## config.mk

```make
export PLATFORM = ihp-sg13g2
export DESIGN_NAME = sipo_deser_flat
export DESIGN_NICKNAME = d
export VERILOG_FILES = /design/src/rtl/sipo_pkg.sv /design/src/rtl/sipo_deser_if.sv /design/src/rtl/sipo_shift_core.sv /design/src/rtl/sipo_deser.sv /design/src/flat_wrapper.sv
export SDC_FILE = /design/constraint.sdc
export NUM_CORES = 1
export LEC_CHECK = 0
export ABC_AREA = 1
export BUFFER_PORTS_ARGS = -buffer_cell sg13g2_buf_2
export CORE_ASPECT_RATIO = 0.9
export CORE_MARGIN = 20
export CORE_UTILIZATION = 40
export DETAILED_ROUTE_END_ITERATION = 8
export GPL_TIMING_DRIVEN = 1
export MAX_ROUTING_LAYER = Metal4
export PLACE_DENSITY_LB_ADDON = 0.08
export SKIP_LAST_GASP = 1
export SLEW_MARGIN = 20
export SYNTH_ARGS = -nofsm -noshare
export SYNTH_HDL_FRONTEND = slang
export SYNTH_SLANG_ARGS = --single-unit
```

## constraint.sdc

```tcl
create_clock -name clk -period 1.4 [get_ports clk]
set_input_delay 0.14 -clock clk [delete_from_list [all_inputs] [get_ports clk]]
set_output_delay 0.14 -clock clk [all_outputs]
set_load 0.005 [all_outputs]
```

## src/rtl/sipo_pkg.sv

```systemverilog
// ============================================================
// Package  : sipo_pkg
// Purpose  : Shared sizing helpers for the SIPO deserialiser.
// Revision : 1.0 - initial release
// ============================================================
`default_nettype none

package sipo_pkg;

   localparam int DESER_WIDTH = 8;

   function automatic int cnt_w(input int width);
      return $clog2(width);
   endfunction

endpackage

`default_nettype wire

```

## src/rtl/sipo_deser_if.sv

```systemverilog
// ============================================================
// Interface : sipo_deser_if
// Purpose   : Serial-in and word-out valid/ready handshakes.
// Revision  : 1.0 - initial release
// ============================================================
`default_nettype none

interface sipo_deser_if
   import sipo_pkg::*;
#(
   parameter int WIDTH = DESER_WIDTH
);

   logic             s_valid;
   logic             s_data;
   logic             s_ready;
   logic             m_valid;
   logic [WIDTH-1:0] m_data;
   logic             m_ready;

   // The master sources serial bits and consumes words; the slave is the deserialiser.
   modport master (
      output s_valid, s_data, m_ready,
      input  s_ready, m_valid, m_data
   );

   modport slave (
      input  s_valid, s_data, m_ready,
      output s_ready, m_valid, m_data
   );

endinterface

`default_nettype wire

```

## src/rtl/sipo_shift_core.sv

```systemverilog
// ============================================================
// Module   : sipo_shift_core
// Purpose  : Shift register and bit counter that frame WIDTH bits.
// Revision : 1.0 - initial release
// ============================================================
`default_nettype none

module sipo_shift_core
   import sipo_pkg::*;
#(
   parameter int WIDTH     = DESER_WIDTH,
   parameter bit MSB_FIRST = 1'b1
) (
   input  wire logic                       clk,
   input  wire logic                       rst_n,
   input  wire logic                       shift_en,
   input  wire logic                       clr,
   input  wire logic                       s_data,
   output logic      [WIDTH-1:0]           sh,
   output logic      [WIDTH-1:0]           sh_nxt,
   output logic      [cnt_w(WIDTH)-1:0]    cnt,
   output logic                            done
);

   localparam int            CW     = cnt_w(WIDTH);
   localparam logic [CW-1:0] c_last = CW'(WIDTH - 1);

   generate
      if (MSB_FIRST) begin : g_msb_first
         assign sh_nxt = {sh[WIDTH-2:0], s_data};
      end else begin : g_lsb_first
         assign sh_nxt = {s_data, sh[WIDTH-1:1]};
      end
   endgenerate

   assign done = shift_en && (cnt == c_last);

   // The shift contents persist across word completion so par_q keeps the last bits.
   always_ff @(posedge clk) begin
      if (!rst_n || clr) begin
         sh  <= '0;
         cnt <= '0;
      end else if (shift_en) begin
         sh  <= sh_nxt;
         cnt <= done ? '0 : cnt + CW'(1);
      end
   end

endmodule

`default_nettype wire

```

## src/rtl/sipo_deser.sv

```systemverilog
// ============================================================
// Module   : sipo_deser
// Purpose  : Serial-to-parallel deserialiser with output word register.
// Revision : 1.0 - initial release
// ============================================================
`default_nettype none

module sipo_deser
   import sipo_pkg::*;
#(
   parameter int WIDTH     = DESER_WIDTH,
   parameter bit MSB_FIRST = 1'b1
) (
   input  wire logic                    clk,
   input  wire logic                    rst_n,
   input  wire logic                    flush,
   sipo_deser_if.slave                  bus,
   output logic      [WIDTH-1:0]        par_q,
   output logic      [cnt_w(WIDTH)-1:0] bit_cnt
);

   localparam int            CW     = cnt_w(WIDTH);
   localparam logic [CW-1:0] c_last = CW'(WIDTH - 1);

   logic [WIDTH-1:0] w_sh;
   logic [WIDTH-1:0] w_sh_nxt;
   logic [CW-1:0]    w_cnt;
   logic             w_done;
   logic             w_s_ready;
   logic             w_shift_en;
   logic             r_m_valid;
   logic [WIDTH-1:0] r_m_data;

   // Only the word-completing bit can stall, and only while the output register is blocked.
   assign w_s_ready  = !((w_cnt == c_last) && r_m_valid && !bus.m_ready);
   assign w_shift_en = bus.s_valid && w_s_ready && !flush;

   sipo_shift_core #(
      .WIDTH     (WIDTH),
      .MSB_FIRST (MSB_FIRST)
   ) u_core (
      .clk      (clk),
      .rst_n    (rst_n),
      .shift_en (w_shift_en),
      .clr      (flush),
      .s_data   (bus.s_data),
      .sh       (w_sh),
      .sh_nxt   (w_sh_nxt),
      .cnt      (w_cnt),
      .done     (w_done)
   );

   always_ff @(posedge clk) begin
      if (!rst_n) begin
         r_m_valid <= 1'b0;
         r_m_data  <= '0;
      end else if (w_done) begin
         r_m_valid <= 1'b1;
         r_m_data  <= w_sh_nxt;
      end else if (r_m_valid && bus.m_ready) begin
         r_m_valid <= 1'b0;
      end
   end

   assign bus.s_ready = w_s_ready;
   assign bus.m_valid = r_m_valid;
   assign bus.m_data  = r_m_data;
   assign par_q       = w_sh;
   assign bit_cnt     = w_cnt;

endmodule

`default_nettype wire

```

## src/flat_wrapper.sv

```systemverilog
// flat-port wrapper written by rule: the top's interface ports become plain ports
module sipo_deser_flat import sipo_pkg::*;
#(
   parameter int WIDTH     = DESER_WIDTH,
   parameter bit MSB_FIRST = 1'b1
)
  (clk, rst_n, flush, par_q, bit_cnt, bus_s_valid, bus_s_data, bus_m_ready, bus_s_ready, bus_m_valid, bus_m_data);
  sipo_deser_if #(.WIDTH(WIDTH)) bus_i ();
  input  wire logic clk;
  input  wire logic rst_n;
  input  wire logic flush;
  output logic      [WIDTH-1:0] par_q;
  output logic      [cnt_w(WIDTH)-1:0] bit_cnt;
  input wire logic [$bits(bus_i.s_valid)-1:0] bus_s_valid;
  input wire logic [$bits(bus_i.s_data)-1:0] bus_s_data;
  input wire logic [$bits(bus_i.m_ready)-1:0] bus_m_ready;
  output wire logic [$bits(bus_i.s_ready)-1:0] bus_s_ready;
  output wire logic [$bits(bus_i.m_valid)-1:0] bus_m_valid;
  output wire logic [$bits(bus_i.m_data)-1:0] bus_m_data;
  assign bus_i.s_valid = bus_s_valid;
  assign bus_i.s_data = bus_s_data;
  assign bus_i.m_ready = bus_m_ready;
  assign bus_s_ready = bus_i.s_ready;
  assign bus_m_valid = bus_i.m_valid;
  assign bus_m_data = bus_i.m_data;
  sipo_deser #(.WIDTH(WIDTH), .MSB_FIRST(MSB_FIRST)) u_core (.clk(clk), .rst_n(rst_n), .flush(flush), .bus(bus_i), .par_q(par_q), .bit_cnt(bit_cnt));
endmodule
```

Yosys cells after proc, flatten, opt, wreduce, memory -nomap -nowiden. Cells that the tools add are included.

Logic and storage cells: 21. Output and inout bits: 21. Register bits after elaboration: 20.

Equal/unequal tests: 1. Reductions and logical operators: 12. Muxes and demuxes: 3. $add $sub $neg: 1.

Operators with widths (count): logical AND 1 bit (6); logical NOT 1 bit (4); adder 3 x 1 -> 3 bit, second input constant (1); == test 3 bit, second input constant (1); two-way mux 3 bit (1); two-way mux 1 bit (2); nonzero test 2 bit (1); logical OR 1 bit (1).

Longest topological paths before layout. Gate-level depths: netlist of the first run.

Depth in word-level cells: 8. Gate-level depth with buffers: 8.

By module. Synthesis of the first run repeated with hierarchy kept, for this count alone.

Cell total of the unflattened synthesis: 104. Area, all modules: 1790.8 um^2.

By module, submodules not included: sipo_shift_core (instances 1, sequential area each 538.9 um^2, cells each 60, area an instance 972.5 um^2); sipo_deser (instances 1, sequential area each 440.9 um^2, cells each 44, area an instance 818.3 um^2).

Worst setup path before layout of the first run. No wires, ideal clock.

Kind: register -> register. Start: reg u_core.u_core.cnt[0]. End: reg u_core.u_core.cnt[1]. Clock period less this slack: 0.842 ns. Path buffers: 2. Stages on the path, launching flop included: 9. Arrival time: 0.721 ns. Setup slack: 0.558 ns. Library setup time: 0.121 ns. Data required time: 1.279 ns. Cells stage by stage: dfrbpq_1 -> nand2_2 -> nor2b_2 -> buf_8 -> nand2_2 -> buf_8 -> nand2_1 -> nand2_2 -> a21oi_2.

Cells in the longest elaborated chain, start to end: 8.

Ends and longest elaborated chain: start: declaration (RTL line sipo_shift_core.sv:21) `output logic [cnt_w(WIDTH)-1:0] cnt,`; start signal: assignment (RTL line sipo_shift_core.sv:45) `cnt <= done ? '0 : cnt + CW'(1);`; == test 3 bit (*) (RTL line sipo_deser.sv:35) `assign w_s_ready = !((w_cnt == c_last) && r_m_valid && !bus.m_ready);`; logical AND 1 bit (*) (2 in a row) (RTL line sipo_deser.sv:35); logical NOT 1 bit (*) (RTL line sipo_deser.sv:35); via bus_s_ready (RTL line flat_wrapper.sv:17) `output wire logic [$bits(bus_i.s_ready)-1:0] bus_s_ready;`; logical AND 1 bit (*) (2 in a row) (RTL line sipo_deser.sv:36) `assign w_shift_en = bus.s_valid && w_s_ready && !flush;`; logical AND 1 bit (RTL line sipo_shift_core.sv:36) `assign done = shift_en && (cnt == c_last);`; two-way mux 3 bit (RTL line sipo_shift_core.sv:45).

The timed path passes the listed nets; every way through them passes the cells marked *. A chain may end at the register's enable or synchronous reset.

Worst setup path in the final report of the first run.
Start: reg u_core.u_core.cnt[0]. End: out bus_s_ready.

Cells in the longest elaborated chain, start to end: 4.

Ends and longest elaborated chain (RTL line): == test 3 bit (sipo_deser.sv:35); logical AND 1 bit (2 in a row) (sipo_deser.sv:35); logical NOT 1 bit (sipo_deser.sv:35); end: declaration (flat_wrapper.sv:17).

No other way between the ends.

==> impl_metrics.json, run 1 <==
{
  "use_metal2_pct": 10.8,
  "syn_inst": 124,
  "critPathMostFrequentCell": "nand2_2",
  "yosysSeqAreaShare_pct": 51.1,
  "peakVddDrop_uv": 3630,
  "synth.top_cells.by_count": "nand2_1, dfrbpq_1, nor2b_1",
  "place_inst": 171,
  "drive_gt1_share_pct": 22.2,
  "setup_violations": 0,
  "cts_setup_buffers": 0,
  "die_w_um": 113,
  "crit_path_max_incr_delay_ns": 0.22,
  "dp_slack_ns": 0.386,
  "cts_resized": 0,
  "nets": 184,
  "drtAntennaViolNets": 0,
  "required_ns": 1.26,
  "clk_path_buf_depth": 2,
  "p_leak_nw": 137,
  "holdWs_ns": 0.115,
  "synth_area_leaders": "dfrbpq_1, nand2_1, nor2b_1",
  "vias": 874,
  "synth.most_common_cell": "nand2_1",
  "synth_flop_cell": "dfrbpq_1",
  "crit_chain": "nand2_2 > nor2b_2 > nand2_2 > buf_1 > buf_2",
  "start_util_pct": 43.8,
  "grtUsagemetal4_pct": 0,
  "syn_to_final_growth_pct": 19.8,
  "tns_ns": 0,
  "cts_sinks": 20,
  "rows": 16,
  "yosys.area.top_type": "dfrbpq_1",
  "slew-limit-headroom_pct": 93.3,
  "vias_per_cell": 4.97,
  "post_dp_cell_area_sq_um": 2220,
  "critPathLaunchType": "register",
  "hold_viol": 0,
  "fin_ws_ns": 0.365,
  "slew_violations": 0,
  "diodes": 0,
  "rsz0062_at_grt": "no",
  "grt_busiest_layer": "Metal2",
  "gr-usage-all-layers_pct": 6.02,
  "ys_types": 19,
  "clkSlewWorstSetupHoldPaths_ns": 0.04,
  "cts_root_buf": "buf_4",
  "drt-total-wl_um": 3260,
  "criticalPathCategory": "reg2out",
  "instances_no_fill": 176,
  "synth_top_cell_area_share_pct": 51.1,
  "avgSynthCellArea_sq_um": 15.5,
  "cts.htree.levels": 2,
  "clock.fmax_ghz": 0.966,
  "boundaryPins": 27,
  "grt_max_degree": 9,
  "wl_per_cell_um": 18.5,
  "final.period_utilization_pct": 73.9,
  "place.gp.congestion": 0.607,
  "drv_fanout": 0,
  "post-route-drc-count": 0,
  "grt_pass1_vias": 942,
  "tightestPinTransition_ns": 0.168,
  "crit_path_end_kind": "primary output",
  "cap_violations": 0,
  "critPathArrivalTime_ns": 0.90,
  "die_y_um": 106,
  "core_area_sq_um": 4380,
  "finClkSkew_ns": 0.00224,
  "taps": 0,
  "port-buffer-count": 26,
  "yosysWarningCount": 1,
  "dp_hpwl_um": 2660,
  "netlist_area_sq_um": 1920,
  "period_needed_ns": 1.04,
  "fin_area_sq_um": 2300,
  "use_metal3_pct": 6.99,
  "powerDensity_nw_per_um2": 479,
  "firstDrtPassIters": 3,
  "ys_seq_elements": 20,
  "cpMaxStageDelayCell": "dfrbpq_1",
  "grt-ovfl-total": 0,
  "grt_first_pass_wirelength_um": 5490,
  "cp_max_fo": 5,
  "die-area_sq_um": 11900,
  "hp-class": "in2reg",
  "antenna_found_initial": 0,
  "run_status": "completed",
  "worstSkewPairLatency_ns": 0.19,
  "cts_tree": "built",
  "drt_iter0_markers": 19,
  "holdBufCountCts": 0,
  "cts_buffers": 5
}
==> cells in the final DEF (no fill, tap or decap), drive strengths merged <==
cell	n
dfrbpq	20
tiehi	20
inv	11
nand3	10
nand2	29
nand4	8
nand2b	1
buf	41
a21oi	4
o21ai	1
nor2	12
nor3	1
nor2b	18
==> worst max-delay path, delay by kind of cell, from the launching register on <==
kind / cells / cell delay, ns
buf+inv: 2 / 0.24
flops: 1 / 0.22
simple gates: 3 / 0.25
==> routing by layer <==
layer	routed length (um)	part of all wire, %	vias up
Metal2	1760	54	377
Metal5	0	0	-
Metal4	25	0.77	0
Metal3	1470	45	4
Metal1	-	-	493
==> logic make-up after synthesis <==
| family | share of synthesized area, % |
|---|---|
| other | 0.378 |
| AO/OA/AOI/OAI | 2.65 |
| AND/OR/NAND/NOR | 35.4 |
| buffers and inverters | 10.5 |
| flip-flops | 51.1 |
==> stage by stage <==
| stage | utilization (%) | total power [mW] |
|---|---|---|
| 3_5_place_dp | 50.7 | 0.854 |
| 4_1_cts | 52.4 | 1.11 |
| 6_report | 52.4 | 1.10 |
| 5_1_grt | 52.4 | 1.14 |
| 2_1_floorplan | - | 0.841 |
| 3_3_place_gp | 50.7 | 0.854 |
==> cell type report <==
cell class,count,area (sq um)
Multi-Input combinational cell,84,729
Clock buffer,5,72.6
Tie cell,20,145
Timing Repair Buffer,36,310
Sequential cell,20,980
Inverter,11,59.9
Fill cell,271,2090
==> final timing paths <==
kind / from / to / slack, ns / cells past startpoint
max: u_core.u_core.cnt[0]$_SDFFE_PP0P_ / bus_s_ready / 0.36 / 5
min: rst_n / u_core.bus.m_valid$_SDFFE_PN0P_ / 0.11 / 3
max reg2reg: u_core.u_core.cnt[0]$_SDFFE_PP0P_ / u_core.u_core.sh[4]$_SDFFE_PP0P_ / 0.47 / 7
min reg2reg: u_core.u_core.sh[7]$_SDFFE_PP0P_ / u_core.u_core.sh[7]$_SDFFE_PP0P_ / 0.30 / 2
==> flip-flops by register name, indices dropped and copies added, names as in the netlist <==
| register | count |
|---|---|
| u_core.bus.m_data | 8 |
| u_core.u_core.cnt | 3 |
| u_core.u_core.sh | 8 |
| u_core.bus.m_valid | 1 |
==> where the power goes <==
part           total (mW)  switching, mW  internal (mW)
Sequential          0.784        0.00257          0.781
Combinational      0.0607         0.0343         0.0264
Clock               0.256          0.125          0.131
Total                1.10          0.162          0.939
Note: power is estimated with default switching activity, not from simulation.
==> inputs of run 2 (changes only) <==
==> constraint.sdc (replaced) <==
create_clock -name clk -period 1 [get_ports clk]
set_input_delay 0.1 -clock clk [delete_from_list [all_inputs] [get_ports clk]]
set_output_delay 0.1 -clock clk [all_outputs]
set_load 0.005 [all_outputs]
==> impl_metrics.json, run 2 (synthesis gave the netlist of run 1 again) <==
{
  "run_status": "completed",
  "peakVddDrop_uv": 4590,
  "vias_per_cell": 4.81,
  "taps": 0,
  "r2r_setup_slack_ns": 0.12,
  "start_util_pct": 43.8,
  "post_dp_cell_area_sq_um": 2260,
  "antenna_found_initial": 0,
  "hp-class": "in2reg",
  "reg2reg_depth": 6,
  "worstSkewPairLatency_ns": 0.19,
  "hold_viol": 0,
  "boundaryPins": 27,
  "port-buffer-count": 26,
  "multi_input_area_sq_um": 729,
  "die-area_sq_um": 11900,
  "instances_no_fill": 179,
  "holdWs_ns": 0.0821,
  "mostFrequentLayoutCell": "buf_2",
  "fillers": 300,
  "fin_area_sq_um": 2350,
  "cts_buffers": 5,
  "drt-metal2-wl_um": 1760,
  "cts.htree.levels": 2,
  "die_y_um": 106,
  "fin_util_pct": 53.5,
  "cap_violations": 0,
  "powerDensity_nw_per_um2": 658,
  "post-route-drc-count": 0,
  "dr_wl_metal3_um": 1490,
  "gr-usage-all-layers_pct": 5.72,
  "critPathLaunchType": "register",
  "r2r_end": "u_core.bus.m_data[4]$_SDFFE_PN0P_",
  "grt-ovfl-total": 0,
  "syn_to_final_growth_pct": 22.3,
  "slew-limit-headroom_pct": 93.0,
  "dp_hpwl_um": 2690,
  "diodes": 0,
  "clkSlewWorstSetupHoldPaths_ns": 0.04,
  "period_needed_ns": 0.915,
  "place.gp.congestion": 0.605,
  "holdBufCountCts": 0,
  "drv_fanout": 0,
  "clock.fmax_ghz": 1.09,
  "finClkSkew_ns": 0.00452,
  "cts_tree": "built",
  "drt_iter0_markers": 28,
  "drive_gt1_share_pct": 24.0,
  "cts_sinks": 20,
  "fin_ws_ns": 0.0847,
  "critPathArrivalTime_ns": 0.82,
  "cts_root_buf": "buf_4",
  "vias": 861,
  "layout_common_cells": "buf_2, nand2_1, dfrbpq_1, tiehi, nor2b_1",
  "grt_pass1_vias": 875,
  "p_leak_nw": 127,
  "grt_first_pass_wirelength_um": 5220,
  "holdPathEnd": "u_core.bus.m_valid$_SDFFE_PN0P_",
  "criticalPathCategory": "reg2out",
  "rsz0062_at_grt": "yes",
  "grt_max_degree": 9,
  "tightestPinTransition_ns": 0.175,
  "seq_area_sq_um": 980,
  "clk_path_buf_depth": 2,
  "dp_slack_ns": 0.0817,
  "final.period_utilization_pct": 91.5,
  "setup_violations": 0,
  "hold_depth": 3,
  "drt-total-wl_um": 3280,
  "firstDrtPassIters": 4,
  "rows": 16,
  "cp_max_fo": 7,
  "worstHoldStart": "rst_n",
  "place_inst": 172,
  "wl_per_cell_um": 18.3,
  "core_area_sq_um": 4380,
  "crit_path_end_kind": "primary output",
  "worstReg2RegStart": "u_core.u_core.cnt[1]$_SDFFE_PP0P_",
  "die_w_um": 113,
  "slew_violations": 0,
  "drtAntennaViolNets": 0,
  "wl_metal4_um": 29,
  "required_ns": 0.90,
  "nets": 187
}
run 2: changes by cell type in the layout (fill, tap and decap cells not counted):
cell / before / now
buf_1: 9 / 8
buf_2: 27 / 29
buf_4: 5 / 6
buf_8: 0 / 1
run 2: what timing repair did:
item	CTS	global route
resized for setup	0	1
hold endpoints to repair	0	0
setup endpoints to repair	0	9
setup buffers	0	2
run 2: worst max-delay path by stage:
stage / from / end / cells after the start
after floorplan: u_core.u_core.cnt[0]$_SDFFE_PP0P_ / u_core.u_core.cnt[1]$_SDFFE_PP0P_ / 8
after global placement: u_core.u_core.cnt[1]$_SDFFE_PP0P_ / u_core.bus.m_data[2]$_SDFFE_PN0P_ / 6
after detailed placement: u_core.u_core.cnt[1]$_SDFFE_PP0P_ / u_core.bus.m_data[6]$_SDFFE_PN0P_ / 6
after CTS: u_core.u_core.cnt[1]$_SDFFE_PP0P_ / bus_s_ready / 5
after global routing: u_core.u_core.cnt[1]$_SDFFE_PP0P_ / bus_s_ready / 5
final: u_core.u_core.cnt[1]$_SDFFE_PP0P_ / bus_s_ready / 5
run 2: layout make-up:
type	count	area share, %
Clock buffer	5	3.09
Inverter	11	2.55
Multi-Input combinational cell	84	31.1
Sequential cell	20	41.8
Tie cell	20	6.19
Timing Repair Buffer	39	15.3
run 2: worst max-delay path, cell delays in order, from the launching register on:
cell and delay (ns):
dfrbpq_1 0.21, nand2_2 0.07, nor2b_2 0.08, nand2_2 0.09
buf_4 0.11, buf_2 0.08
run 2: through the flow:
stage	setup TNS [ns]	power [mW]
2_1_floorplan	0	1.18
3_3_place_gp	0	1.20
3_5_place_dp	0	1.20
4_1_cts	0	1.57
5_1_grt	-0.00969	1.61
6_report	0	1.54
run 2: metal layers:
metal / global-route usage [%] / share of wire (%)
Metal4: 0 / 0.88
Metal2: 10.3 / 54
Metal5: - / 0
Metal3: 6.56 / 45
run 2: power by group:
group	switching (mW)	internal, mW
Clock	0.172	0.184
Sequential	0.00342	1.09
Combinational	0.0497	0.0409
==> inputs of run 3 (changes only) <==
--- a/config.mk
+++ b/config.mk
@@ -7,9 +7,8 @@
 export LEC_CHECK = 0
 export ABC_AREA = 1
 export BUFFER_PORTS_ARGS = -buffer_cell sg13g2_buf_2
-export CORE_ASPECT_RATIO = 0.9
 export CORE_MARGIN = 20
-export CORE_UTILIZATION = 40
+export CORE_UTILIZATION = 45
 export DETAILED_ROUTE_END_ITERATION = 8
 export GPL_TIMING_DRIVEN = 1
 export MAX_ROUTING_LAYER = Metal4
==> impl_metrics.json, run 3 (synthesis gave the netlist of run 1 again) <==
{
  "grt-ovfl-total": 0,
  "critPathBufInv": 1,
  "taps": 0,
  "power_mw": 1.44,
  "required_ns": 1.06,
  "clock.fmax_ghz": 1.11,
  "dr_wl_metal3_um": 1430,
  "vias": 875,
  "p_comb_share_pct": 6.1,
  "period_needed_ns": 0.900,
  "cts.htree.levels": 2,
  "crit_path_end_kind": "register",
  "cts_buffers": 5,
  "hp-class": "in2reg",
  "final.period_utilization_pct": 90.0,
  "drtAntennaViolNets": 0,
  "cp.depth": 6,
  "swShare_pct": 14.7,
  "crit_path_start": "u_core.u_core.cnt[1]$_SDFFE_PP0P_",
  "setup_violations": 0,
  "dp_hpwl_um": 2710,
  "post-route-drc-count": 0,
  "cp_max_fo": 8,
  "peakVddDrop_uv": 3170,
  "rsz0062_at_grt": "no",
  "antenna_found_initial": 0,
  "crit_path_max_incr_delay_ns": 0.21,
  "crit_chain": "nand2_2 > nor2b_2 > nand3_1 > buf_2 > nor2b_1 > nor2_1",
  "grt_pass1_vias": 929,
  "grt_first_pass_wirelength_um": 5410,
  "r2r_setup_slack_ns": 0.1,
  "drive_gt1_share_pct": 22.9,
  "drt-metal2-wl_um": 1740,
  "grt_max_degree": 9,
  "tns_ns": 0,
  "clk_path_buf_depth": 2,
  "r2r_end": "u_core.bus.m_data[2]$_SDFFE_PN0P_",
  "crit_path_end": "u_core.bus.m_data[2]$_SDFFE_PN0P_",
  "die_y_um": 105,
  "nets": 187,
  "port-buffer-count": 26,
  "cts_sinks": 20,
  "worstReg2RegStart": "u_core.u_core.cnt[1]$_SDFFE_PP0P_",
  "boundaryPins": 27,
  "slew-limit-headroom_pct": 93.8,
  "finClkSkew_ns": 0.00206,
  "gr-usage-all-layers_pct": 6.43,
  "die-area_sq_um": 11100,
  "clock_power_share_pct": 17.9,
  "power.internal_mw": 1.23,
  "diodes": 0,
  "mostFrequentLayoutCell": "buf_2",
  "critPathTopFamily": "simple AND/OR/NAND/NOR gates",
  "critPathArrivalTime_ns": 0.96,
  "worstSkewPairLatency_ns": 0.19,
  "syn_to_final_growth_pct": 20.0,
  "critPathLaunchType": "register",
  "criticalPathCategory": "reg2reg",
  "clkSlewWorstSetupHoldPaths_ns": 0.06,
  "run_status": "completed",
  "p_seq_share_pct": 76.0,
  "firstDrtPassIters": 4,
  "wl_per_cell_um": 18.0,
  "cts_tree": "built",
  "wl_metal4_um": 59,
  "p_leak_nw": 107,
  "drt-total-wl_um": 3230,
  "die_w_um": 105,
  "reg2reg_depth": 6,
  "powerDensity_nw_per_um2": 625,
  "rows": 16,
  "cap_violations": 0,
  "cpMaxStageDelayCell": "dfrbpq_1",
  "vias_per_cell": 4.89,
  "switchingPower_mw": 0.211,
  "drt_iter0_markers": 40,
  "hold_viol": 0,
  "core_area_sq_um": 3920,
  "cts_root_buf": "buf_2",
  "start_util_pct": 48.9,
  "tightestPinTransition_ns": 0.154,
  "place.gp.congestion": 0.603,
  "layout_common_cells": "buf_2, nand2_1, dfrbpq_1, tiehi, nor2b_1",
  "drv_fanout": 0,
  "slew_violations": 0
}
-- run 3: cell types whose count changed in the layout (fill, tap and decap cells not counted) --
cell,before,now
buf_2,29,33
buf_1,8,10
buf_4,6,1
buf_8,1,0
-- run 3: worst min path at each step --
stage                                   endpoint  slack, ns  depth (start not counted)                        startpoint
2_1_floorplan  u_core.u_core.cnt[1]$_SDFFE_PP0P_       0.25                          3                             flush
3_3_place_gp    u_core.u_core.sh[7]$_SDFFE_PP0P_       0.28                          2  u_core.u_core.sh[7]$_SDFFE_PP0P_
3_5_place_dp     u_core.bus.m_valid$_SDFFE_PN0P_       0.28                          3                             rst_n
4_1_cts          u_core.bus.m_valid$_SDFFE_PN0P_       0.07                          3                             rst_n
5_1_grt          u_core.bus.m_valid$_SDFFE_PN0P_       0.06                          3                             rst_n
6_report         u_core.bus.m_valid$_SDFFE_PN0P_       0.08                          3                             rst_n
-- run 3: per-layer routing --
layer	vias up	part of all wire [%]	track usage, %
Metal1	497	-	-
Metal2	367	54	11.4
Metal3	11	44	7.50
Metal4	0	1.8	0
Metal5	-	0	-
-- run 3: final cells by class --
| cell class | count | area, sq um |
|---|---|---|
| clock buffer | 5 | 45.4 |
| timing repair buffer | 39 | 341 |
| sequential | 20 | 980 |
| inverter | 11 | 59.9 |
| fill | 236 | 1620 |
| multi-input combinational | 84 | 729 |
| tie | 20 | 145 |
-- run 3: repair_timing --
item	in CTS	in global routing
hold buffers	0	0
resized for setup	0	2
setup buffers	1	0
setup endpoints to repair	1	7
-- run 3: through the flow --
step / cells / cell area, sq um / util (%) / hold WS [ns] / setup WS, ns
5_1_grt: 179 / 2300 / 58.7 / 0.0626 / 0.0195
2_1_floorplan: 143 / 2060 / - / 0.246 / 0.158
6_report: 179 / 2300 / 58.7 / 0.0788 / 0.0999
3_3_place_gp: 173 / 2240 / 57.3 / 0.277 / 0.128
4_1_cts: 179 / 2300 / 58.6 / 0.0733 / 0.0619
3_5_place_dp: 173 / 2240 / 57.3 / 0.281 / 0.0923
-- run 3: worst min-delay path: stages --
cell     delay (ns)
buf_2          0.06
inv_1          0.04
a21oi_1        0.03
-- run 3: power groups by stage --
| stage | Clock, mW | Sequential [mW] | Combinational, mW |
|---|---|---|---|
| after global routing | 0.302 | 1.09 | 0.100 |
| after global placement | 0 | 1.11 | 0.0861 |
| after CTS | 0.272 | 1.09 | 0.0875 |
| final | 0.258 | 1.09 | 0.0873 |
| after floorplan | 0 | 1.11 | 0.0671 |
| after detailed placement | 0 | 1.11 | 0.0871 |
